### config.mk
export PLATFORM = asap7
export DESIGN_NAME = pc_fetch_ctrl
export DESIGN_NICKNAME = d
export VERILOG_FILES = /design/src/rtl/mips_pkg.sv /design/src/rtl/pc_target_calc.sv /design/src/rtl/pc_fetch_ctrl.sv
export SDC_FILE = /design/constraint.sdc
export NUM_CORES = 1
export LEC_CHECK = 0
export BUFFER_PORTS_ARGS = -buffer_cell BUFx2_ASAP7_75t_R
export CAP_MARGIN = 20
export CORE_MARGIN = 1
export CORE_UTILIZATION = 40
export CORNER = TC
export DETAILED_ROUTE_END_ITERATION = 10
export PLACE_DENSITY_LB_ADDON = 0.25
export SETUP_SLACK_MARGIN = 20.0
export SLEW_MARGIN = 20
export SYNTH_ARGS = -nofsm -noshare
export SYNTH_HDL_FRONTEND = slang
export SYNTH_HIERARCHICAL = 1
export SYNTH_MINIMUM_KEEP_SIZE = 0
export SYNTH_SLANG_ARGS = --single-unit
### constraint.sdc
# times in ps, capacitances in fF
create_clock -name clk -period 1100 [get_ports clk]
set_clock_uncertainty 20 [all_clocks]
set_input_delay 220 -clock clk [delete_from_list [all_inputs] [get_ports clk]]
set_output_delay 220 -clock clk [all_outputs]
set_load 0.5 [all_outputs]
### src/rtl/mips_pkg.sv
// Shared definitions for the MIPS fetch front end: redirect kinds,
// fetch sequencer states and default vectors.
package mips_pkg;

    localparam logic [31:0] DEF_RESET_PC   = 32'h0000_0000;
    localparam logic [31:0] DEF_EXC_VECTOR = 32'h0000_0180;

    typedef enum logic [1:0] {
        REDIR_BRANCH = 2'd0,
        REDIR_JUMP   = 2'd1,
        REDIR_JR     = 2'd2,
        REDIR_EXC    = 2'd3
    } redir_kind_e;

    typedef enum logic [1:0] {
        ST_IDLE  = 2'd0,
        ST_FETCH = 2'd1,
        ST_HOLD  = 2'd2
    } fetch_state_e;

endpackage

### src/rtl/pc_target_calc.sv
// Combinational redirect target generator for branch, jump, jump-register
// and exception redirects.
module pc_target_calc
    import mips_pkg::*;
#(
    parameter logic [31:0] EXC_VECTOR = DEF_EXC_VECTOR
) (
    input  logic [1:0]  redir_kind,
    input  logic [31:0] redir_pc,
    input  logic [25:0] redir_imm,
    input  logic [31:0] redir_reg,
    output logic [31:0] target,
    output logic        misaligned
);

    logic [31:0] seq_pc;

    assign seq_pc = redir_pc + 32'd4;

    // Select the target by redirect kind; misaligned JR falls back to the exception vector.
    always_comb begin
        target     = EXC_VECTOR;
        misaligned = 1'b0;
        case (redir_kind_e'(redir_kind))
            REDIR_BRANCH: target = seq_pc + {{14{redir_imm[15]}}, redir_imm[15:0], 2'b00};
            REDIR_JUMP:   target = {seq_pc[31:28], redir_imm, 2'b00};
            REDIR_JR: begin
                if (redir_reg[1:0] == 2'b00) begin
                    target = redir_reg;
                end else begin
                    misaligned = 1'b1;
                end
            end
            default:      target = EXC_VECTOR;
        endcase
    end

endmodule

### src/rtl/pc_fetch_ctrl.sv
// Fetch sequencer: owns the PC, runs the instruction-memory handshake,
// holds the fetched word for decode and applies control-flow redirects.
module pc_fetch_ctrl
    import mips_pkg::*;
#(
    parameter logic [31:0] RESET_PC   = DEF_RESET_PC,
    parameter logic [31:0] EXC_VECTOR = DEF_EXC_VECTOR
) (
    input  logic        clk,
    input  logic        reset,
    output logic        imem_req,
    output logic [31:0] imem_addr,
    input  logic        imem_ready,
    input  logic [31:0] imem_rdata,
    output logic        instr_valid,
    output logic [31:0] instr,
    output logic [31:0] instr_pc,
    input  logic        instr_ready,
    input  logic        redir_valid,
    input  logic [1:0]  redir_kind,
    input  logic [31:0] redir_pc,
    input  logic [25:0] redir_imm,
    input  logic [31:0] redir_reg,
    output logic        addr_err,
    output logic [31:0] pc
);

    fetch_state_e state, state_d;
    logic [31:0]  pc_d, pend_pc, pend_pc_d, instr_d, instr_pc_d;
    logic         kill, kill_d, addr_err_d;
    logic [31:0]  target;
    logic         misaligned;

    pc_target_calc #(
        .EXC_VECTOR (EXC_VECTOR)
    ) u_target (
        .redir_kind (redir_kind),
        .redir_pc   (redir_pc),
        .redir_imm  (redir_imm),
        .redir_reg  (redir_reg),
        .target     (target),
        .misaligned (misaligned)
    );

    // State, PC, pending-redirect and hold registers.
    always_ff @(posedge clk) begin
        if (reset) begin
            state    <= ST_IDLE;
            pc       <= RESET_PC;
            pend_pc  <= RESET_PC;
            kill     <= 1'b0;
            instr    <= '0;
            instr_pc <= '0;
            addr_err <= 1'b0;
        end else begin
            state    <= state_d;
            pc       <= pc_d;
            pend_pc  <= pend_pc_d;
            kill     <= kill_d;
            instr    <= instr_d;
            instr_pc <= instr_pc_d;
            addr_err <= addr_err_d;
        end
    end

    // Next-state and outputs. While a request is outstanding the PC (and so
    // imem_addr) is frozen; a redirect is parked in pend_pc and the response
    // is discarded via kill.
    always_comb begin
        state_d     = state;
        pc_d        = pc;
        pend_pc_d   = pend_pc;
        kill_d      = kill;
        instr_d     = instr;
        instr_pc_d  = instr_pc;
        addr_err_d  = redir_valid && misaligned;
        imem_req    = (state == ST_FETCH);
        imem_addr   = pc;
        instr_valid = (state == ST_HOLD) && !redir_valid;
        case (state)
            ST_IDLE: begin
                if (redir_valid) pc_d = target;
                state_d = ST_FETCH;
            end
            ST_FETCH: begin
                if (redir_valid) begin
                    if (imem_ready) begin
                        pc_d   = target;
                        kill_d = 1'b0;
                    end else begin
                        pend_pc_d = target;
                        kill_d    = 1'b1;
                    end
                end else if (imem_ready) begin
                    if (kill) begin
                        pc_d   = pend_pc;
                        kill_d = 1'b0;
                    end else begin
                        instr_d    = imem_rdata;
                        instr_pc_d = pc;
                        state_d    = ST_HOLD;
                    end
                end
            end
            ST_HOLD: begin
                if (redir_valid) begin
                    pc_d    = target;
                    state_d = ST_FETCH;
                end else if (instr_ready) begin
                    pc_d    = pc + 32'd4;
                    state_d = ST_FETCH;
                end
            end
            default: state_d = ST_IDLE;
        endcase
    end

endmodule

# Word-level counts from Yosys, hierarchy flattened
# Cells that the tools add are included.
[op_classes]
bitwise_logic = 3
n_reduce_logical = 13
muxes = 21
add_sub_neg = 3
eq_ne = 10
[op_table]
columns = ["op", "count"]
rows = [
  ["32-bit 2-to-1 mux", 8],
  ["32-bit case mux with 3 select lines", 2],
  ["32-bit by 3-bit adder with 32-bit output, second input constant", 2],
  ["32-bit adder", 1],
  ["2-bit 2-to-1 mux", 5],
  ["4-bit AND reduction", 2],
  ["2-bit logical NOT", 3],
  ["2-bit inequality test, second input constant", 3],
  ["2-bit case mux with 3 select lines", 1],
  ["1-bit 2-to-1 mux", 5],
  ["5-bit AND reduction", 1],
  ["2-bit by 1-bit == test with 1-bit output, second input constant", 2],
  ["2-bit == test, second input constant", 2],
  ["3-bit by 1-bit inequality test with 1-bit output, second input constant", 1],
  ["3-bit inequality test, second input constant", 1],
  ["1-bit inverter", 3],
  ["3-bit AND reduction", 1],
  ["3-bit nonzero test", 1],
  ["1-bit logical AND", 2],
  ["2-bit by 1-bit inequality test with 1-bit output, second input constant", 1],
  ["2-bit AND reduction", 1],
  ["2-bit nonzero test", 1],
  ["1-bit logical NOT", 1],
]
[totals]
inputBits = 129
out_inout_bits = 131
register_bits = 132
wordCells = 57

# Longest topological paths before layout
# Gate-level depths: netlist of run 1.
[logic_depth]
word_depth = 6
ltp_mapped = 20
depth_no_buf = 19

# Hierarchy
# Netlist of run 1, hierarchy kept.
[modules_own_cells]
columns = ["mod", "instances", "area_each_um2", "cells_per_inst", "seq_area_each_um2"]
rows = [
  ["pc_fetch_ctrl", 1, 94.872, 775, 38.491],
  ["pc_target_calc", 1, 54.383, 477, 0.000],
]

# Worst setup path after synthesis of run 1
# OpenSTA, ideal clock, no wires.
[synth_path]
kind = "input-to-reg"
startpoint = "input port redir_pc[2]"
endpoint = "register pc[27] (netlist: imem_addr[27])"
setup_ps = 20.1
t_required_ps = 1059.9
path_slack_ps = 304.4
path_buffers = 1
t_arrival_ps = 755.5
stages = 20
path_cell_list = "BUFx3 > OR2x2 > AO21x1 > OA211x2 > FAx1 > OR4x1 > AND3x1 > AO32x1 > OA21x2 > OAI21x1 > AO221x1 > AO21x1 > AO21x1 > XOR2x2 > AO222x2 > INVx1 > OR3x1 > OA211x2 > AO221x1 > NOR2x1"
[synth_between]
elab_chain_cells = 6
word_cells_on_any_way = 8
cone_classes = "2 x add/sub; 6 x mux"
[synth_rtl]
columns = ["element", "line_no", "rtl"]
rows = [
  ["start: declaration", "pc_fetch_ctrl.sv:21", "input logic [31:0] redir_pc,"],
  ["32-bit by 3-bit adder with 32-bit output *", "pc_target_calc.sv:18", "assign seq_pc = redir_pc + 32'd4;"],
  ["32-bit adder *", "pc_target_calc.sv:25", "REDIR_BRANCH: target = seq_pc + {{14{redir_imm[15]}}, redir_imm[15:0], 2'b00};"],
  ["32-bit case mux with 3 select lines *", "pc_target_calc.sv:24", "case (redir_kind_e'(redir_kind))"],
  ["net target[27]", "pc_fetch_ctrl.sv:31", "logic [31:0] target;"],
  ["32-bit 2-to-1 mux", "pc_fetch_ctrl.sv:87", "if (imem_ready) begin"],
  ["32-bit 2-to-1 mux", "pc_fetch_ctrl.sv:86", "if (redir_valid) begin"],
  ["32-bit case mux with 3 select lines *", "pc_fetch_ctrl.sv:80", "case (state)"],
  ["end signal: assignment", "pc_fetch_ctrl.sv:57", "pc <= pc_d;"],
  ["end: declaration", "pc_fetch_ctrl.sv:25", "output logic [31:0] pc"],
]
# The timed path passes the listed nets; every way through them passes the cells marked *. The select of a mux whose other input is x is not followed.
# A chain may end at the register's enable or synchronous reset.

# Worst setup path after layout of run 1
[layout_path]
startpoint = "input port redir_imm[15]"
endpoint = "register pc[27] (netlist: imem_addr[27])"
[layout_between]
elab_chain_cells = 5
word_cells_on_any_way = 7
cone_classes = "1 x add/sub; 6 x mux"
[layout_rtl]
columns = ["element", "line_no", "rtl"]
rows = [
  ["start: declaration", "pc_fetch_ctrl.sv:22", "input logic [25:0] redir_imm,"],
  ["32-bit adder *", "pc_target_calc.sv:25", ""],
  ["32-bit case mux with 3 select lines *", "pc_target_calc.sv:24", ""],
  ["net target[27]", "pc_fetch_ctrl.sv:31", ""],
  ["32-bit 2-to-1 mux", "pc_fetch_ctrl.sv:87", ""],
  ["32-bit 2-to-1 mux", "pc_fetch_ctrl.sv:86", ""],
  ["32-bit case mux with 3 select lines *", "pc_fetch_ctrl.sv:80", ""],
]
# Marked as above.

==> results of run 1 <==
## cell families (layout without fill, tap and decap cells)
family          after synthesis  in the layout  share of synthesized area, %
fa+ha+maj                     6              6                         0.576
xor+xnor                     90             90                          9.73
flops                       132            132                          25.8
compound gates              425            425                          32.9
simple gates                314            314                          19.9
buf+inv                     285            459                          11.1
## cells in the mapped netlist (all sizes together) (5+ instances only)
library cell	number	share of area, %
AOI21	14	1.1
OR5	6	0.47
OA211	124	9.7
OR2	19	1.1
DFFHQN	132	26
NOR2	27	1.6
AOI22	11	1.1
INV	163	4.8
AO222	22	2.6
MAJ	5	0.44
NAND2	72	4.2
OR3	38	2.2
BUF	122	6.3
XNOR2	69	7.5
OAI22	5	0.49
AND5	8	1.1
AND3	55	3.2
AO21	122	7.2
AO221	24	2.3
OA21	42	2.9
AND4	22	1.5
XOR2	21	2.3
OAI21	21	1.6
AND2	42	2.5
AO32	20	1.6
OR4	20	1.4
## path summary, 6_finish.rpt
kind,startpoint,to
min reg2reg,imem_addr[4],imem_addr[4]
max reg2reg,state[0],instr_pc[10]
min,imem_addr[4],imem_addr[4]
max,redir_imm[15],imem_addr[27]
## cell usage in the layout (no fill, tap or decap), types with 5 or more instances in the layout
master / count
MAJx2: 5
OR3x1: 38
AO221x1: 24
AOI21x1: 14
INVx1: 162
XOR2x2: 19
DFFHQNx1: 132
OAI22x1: 5
AO21x1: 122
AND2x2: 42
OR4x1: 19
OA211x2: 124
XNOR2x2: 65
AND3x1: 55
OAI21x1: 21
AOI22x1: 11
BUFx2: 259
OR5x1: 6
OA21x2: 42
BUFx10: 21
OR2x2: 19
AO32x1: 20
NAND2x1: 72
INVx5: 5
AO222x2: 22
BUFx3: 6
NOR2x1: 26
AND4x1: 20
## metrics by stage
step | setup WS, ps | instances | power [mW]
3_5_place_dp | 264 | 1537 | 0.292
2_1_floorplan | 304 | 1252 | 0.265
6_report | 342 | 1568 | 0.445
5_1_grt | 326 | 1568 | 0.458
3_3_place_gp | 269 | 1537 | 0.291
4_1_cts | 350 | 1568 | 0.448
## where the power goes
part / switching, mW / total [mW] / leakage, nW / internal [mW]
Combinational: 0.0611 / 0.126 / 111 / 0.0652
Sequential: 0.00603 / 0.161 / 29.4 / 0.155
Clock: 0.0613 / 0.158 / 8.21 / 0.0965
## per-layer routing
metal / wire, µm / vias up / track usage (%)
M6: 0 / 0 / 0
M1: - / 4772 / -
M4: 404 / 128 / 2.93
M3: 1750 / 795 / 19.0
M5: 133 / 0 / 2.74
M2: 1640 / 6742 / 25.0
M7: 0 / - / 0
## state kept, by name, summed over array words and instances, names as in the netlist
name	count
instr	32
kill	1
addr_err	1
instr_pc	32
imem_addr	32
pend_pc	32
state	2
## worst max-delay path, cell delays in order
cell     delay, ps
BUFx2           74
INVx1          116
OA211x2         83
AO21x1          29
AND2x2          24
AND3x1          16
AO21x1          26
AO21x1          25
XOR2x2          33
AO222x2         26
INVx1           12
OR3x1           26
OA211x2         37
AO221x1         32
NOR2x1          13
## cell type report
| type | instances | area [µm²] | share of cell area [%] |
|---|---|---|---|
| multi-input combinational | 835 | 94.2 | 55.8 |
| timing repair buffer | 265 | 19.4 | 11.5 |
| inverter | 163 | 7.14 | 4.23 |
| tap | 142 | 4.14 | 2.45 |
| clock buffer | 24 | 4.94 | 2.92 |
| clock inverter | 7 | 0.656 | 0.388 |
| sequential | 132 | 38.5 | 22.8 |
==> impl_metrics.csv, run 1 <==
group,metric,value,unit
power,ir_worst_vdd,0.00106,V
timing,worst_pin_slew,226,ps
placed_design,gp_congestion,0.555,
setup_path,cp_max_fo,37,
setup_path,regToRegSetupSlack,569,ps
layout,fin_nets,1544,
timing,fmax,1320,MHz
logic_synthesis,ys.flop_type,"DFFHQNx1",
clock_network,postCtsSetupRepairBufs,0,
setup_path,crit_path_start_kind,"input port",
global_routing,grt_overflow,0,
detailed_routing,post_drt_wl_per_cell,2.50,µm
timing,period_minus_slack,758,ps
run_status,status,"complete, no violations",
hold_path,hold_path.class,"flop to flop",
setup_path,r2r.worst_path.cells,6,
floorplan,num_rows,71,
clock_network,tritoncts,"built",
detailed_routing,via_per_inst,7.93,
global_routing,grt_max_degree,72,
logic_synthesis,ys_seq_area_share,25.8,%
detailed_routing,firstDrtPassIters,4,
logic_synthesis,synthDistinctLibCells,47,
layout,area_growth,13.2,%
floorplan,die_h,21.3,µm
detailed_routing,drtAntennaViolNets,0,
clock_network,cts_resized,0,
power,powerDensity,2640,nW/µm²
logic_synthesis,postSynthCellCount,1252,
layout,antenna_cells,0,
clock_network,cts_max_level,4,
global_routing,grt_use_total,10.1,%
floorplan,die_w,21.3,µm
timing,holdWs,53.6,ps
power,p_leak,149,nW
clock_network,clkLatencyLatePin,85,ps
detailed_routing,vias,12400,
logic_synthesis,syn_nets,1382,
logic_synthesis,ys_warn_count,33,
flow_run,drv_cap,0,
floorplan,die_area,454,µm²
layout,final_core_util,45.7,%
timing,rsz0062_at_grt,"no",
timing,finalCritPeriodShare,68.9,%
timing,fin_setup_tns,0,ps
clock_network,cts_made_buffers,17,
timing,slew_violations,0,
clock_network,cts_root_buffer,"BUFx4",
layout,postLayoutCellArea,169,µm²
detailed_routing,drt_wl_total,3.92,mm
placed_design,placed_area,163,µm²
logic_synthesis,syn_area,149,µm²
floorplan,start_util,40.4,%
clock_network,cts_buffer_depth,2,
setup_path,crit_type,"input port to flop",
layout,n_fill_cell,1983,
global_routing,grt_pass1_vias,11200,
setup_path,crit_arrival,803,ps
floorplan,core,370,µm²
clock_network,cts.sink_count,132,
placed_design,hpwl,2.98,mm
timing,slew_headroom,29.5,%
setup_path,required,1145,ps
clock_network,clk_pin_slew_worst_paths,14,ps
detailed_routing,post-route-drc-count,0,
timing,hold_violations,0,
hold_path,min_path_cells,2,
logic_synthesis,syn_avg_cell_area,0.119,µm²
layout,drive_above_1_share,45.8,%
clock_network,hold_buffers,0,
detailed_routing,drt-initial-drc-count,332,
placed_design,io_buffers,259,
global_routing,grt_pass1_wl,5.97,mm
timing,setup_violations,0,
floorplan,num_io_pins,260,
logic_synthesis,async_reset_ff_share,0,%
logic_synthesis,synth_seq_cells,132,
setup_path,cp-end-kind,"flop",
No activity file was read; power rests on OpenSTA's default activity.
==> run 2, diff against run 1 <==
- clock period: 1100 -> 720 ps (I/O delays scaled with it)
==> run 2 against run 1 <==
Sequential share of layout area shrank 0.53 points; via count grew 2.3%; non-clock buffer count grew 34; utilization grew 1.1 points; die area is the same; register-to-register slack lost 290 ps; critical path depth grew 4; count of clock-buffer cells in the layout grew 2; highest routed layer unchanged.
==> impl_metrics.csv, run 2 (synthesized netlist as in run 1, its figures left out) <==
group,metric,value,unit
clock_network,clk_pin_slew_worst_paths,15,ps
layout,multi_input_area,94.2,µm²
clock_network,cts_root_buffer,"BUFx4",
setup_path,crit_start,"redir_pc[2]",
layout,fin_nets,1578,
power,p_int,516,µW
power,swShare,27.7,%
power,ir_worst_vdd,0.00180,V
hold_path,hold_path.class,"flop to flop",
detailed_routing,drt_wl_total,3.97,mm
detailed_routing,post-route-drc-count,0,
detailed_routing,drt-initial-drc-count,375,
detailed_routing,firstDrtPassIters,4,
clock_network,clkLatencyLatePin,84,ps
floorplan,die_h,21.3,µm
timing,slew_violations,0,
floorplan,die_w,21.3,µm
layout,antenna_cells,0,
timing,hold_violations,0,
clock_network,cts_max_level,4,
timing,rsz0062_at_grt,"no",
power,p_seq_share,34.5,%
layout,area_growth,15.9,%
layout,drive_above_1_share,47.2,%
detailed_routing,via_per_inst,7.93,
clock_network,cts.sink_count,132,
clock_network,cts_buffer_depth,2,
clock_network,cts_resized,0,
power,p_leak,155,nW
clock_network,tritoncts,"built",
floorplan,num_io_pins,260,
timing,fmax,1550,MHz
global_routing,grt_overflow,0,
power,clockPowerShare,37.7,%
placed_design,place_inst,1571,
layout,layout_commonest_cell,"BUFx2",
power,powerDensity,4130,nW/µm²
global_routing,grt_pass1_vias,11400,
layout,seqCellArea,38.5,µm²
global_routing,grt_pass1_wl,6.05,mm
layout,n_fill_cell,1918,
run_status,status,"complete, no violations",
detailed_routing,m4_length,408,µm
placed_design,io_buffers,259,
global_routing,grt_use_total,10.2,%
setup_path,crit_type,"input port to flop",
detailed_routing,drtAntennaViolNets,0,
floorplan,num_rows,71,
flow_run,drv_cap,0,
setup_path,crit_arrival,698,ps
timing,worst_pin_slew,226,ps
setup_path,required,771,ps
detailed_routing,wl_m2,1.64,mm
detailed_routing,post_drt_wl_per_cell,2.48,µm
setup_path,crit_path_start_kind,"input port",
floorplan,start_util,40.4,%
layout,mostFrequentLayoutCells,"259 x BUFx2, 161 x INVx1, 132 x DFFHQNx1",
clock_network,cts_made_buffers,17,
setup_path,cp_max_fo,10,
placed_design,gp_congestion,0.582,
power,p_comb_share,27.8,%
power,switching_power,198,µW
detailed_routing,wl_m3,1.80,mm
timing,period_minus_slack,647,ps
floorplan,die_area,454,µm²
setup_path,cp-end-kind,"flop",
detailed_routing,vias,12700,
setup_path,r2r-start,"state[0]",
clock_network,postCtsSetupRepairBufs,0,
timing,setup_violations,0,
placed_design,hpwl,3.05,mm
clock_network,hold_buffers,0,
layout,final_cells,1603,
floorplan,core,370,µm²
timing,finalCritPeriodShare,89.9,%
hold_path,hp-start,"imem_addr[4]",
timing,slew_headroom,29.3,%
timing,fin_setup_tns,0,ps
global_routing,grt_max_degree,71,
[run 2: cell count changes in the layout (fill, tap and decap cells not counted)]
cell    previous run  this run
BUFx10            21        18
BUFx24             1         4
BUFx3              6        36
BUFx4f             1         3
BUFx6f             0         4
INVx1            162       161
INVx2              1         2
INVx3              2         4
INVx5              5         2
[run 2: metal layers]
metal,up-vias,global-route usage [%],share of wire [%]
M5,0,2.42,3.0
M2,6921,25.6,41
M7,-,0,0
M6,0,0,0
M4,138,2.83,10
M1,4844,-,-
M3,815,19.1,45
[run 2: path summary, 6_finish.rpt]
| check | slack [ps] | endpoint | depth (start not counted) |
|---|---|---|---|
| min reg2reg | 53 | imem_addr[4] | 2 |
| min | 53 | imem_addr[4] | 2 |
| max reg2reg | 277 | imem_addr[13] | 6 |
| max | 73 | imem_addr[29] | 19 |
[run 2: worst max-delay path, cell delays in order]
cell and delay (ps):
BUFx2 18, BUFx6f 22, AND2x2 24, XNOR2x2 30, FAx1 34, OR3x1 38
OA211x2 31, AO32x1 34, OA21x2 32, OAI21x1 18, AND4x1 37, OAI21x1 15
OA211x2 37, OR2x2 23, AO221x1 34, AND3x1 18, AO21x1 22, OR5x1 46
OA211x2 37
[run 2: area by class of cell]
class	instances	share of cell area, %
repair buffers	299	13.1
flip-flops and latches	132	22.3
well taps	142	2.39
clock buffers	26	3.40
inverters	163	4.14
clock inverters	6	0.287
multi-input cells	835	54.5
[run 2: power by group through the flow]
stage	registers, mW	clock network (mW)	logic, mW
final	0.246	0.269	0.198
after global routing	0.247	0.278	0.208
after CTS	0.246	0.271	0.199
after detailed placement	0.253	0	0.198
after global placement	0.253	0	0.197
after floorplan	0.251	0	0.154
[run 2: metrics by stage]
stage	utilization [%]	instance area, µm²	setup slack (ps)	power, mW	hold slack, ps
6_report	46.8	173	72.9	0.714	53.3
5_1_grt	46.8	173	67.2	0.732	55.8
4_1_cts	46.8	173	77.3	0.716	53.2
3_5_place_dp	45.1	167	-3.66	0.451	53.0
3_3_place_gp	45.1	167	2.35	0.450	52.7
2_1_floorplan	-	149	15.7	0.405	45.5
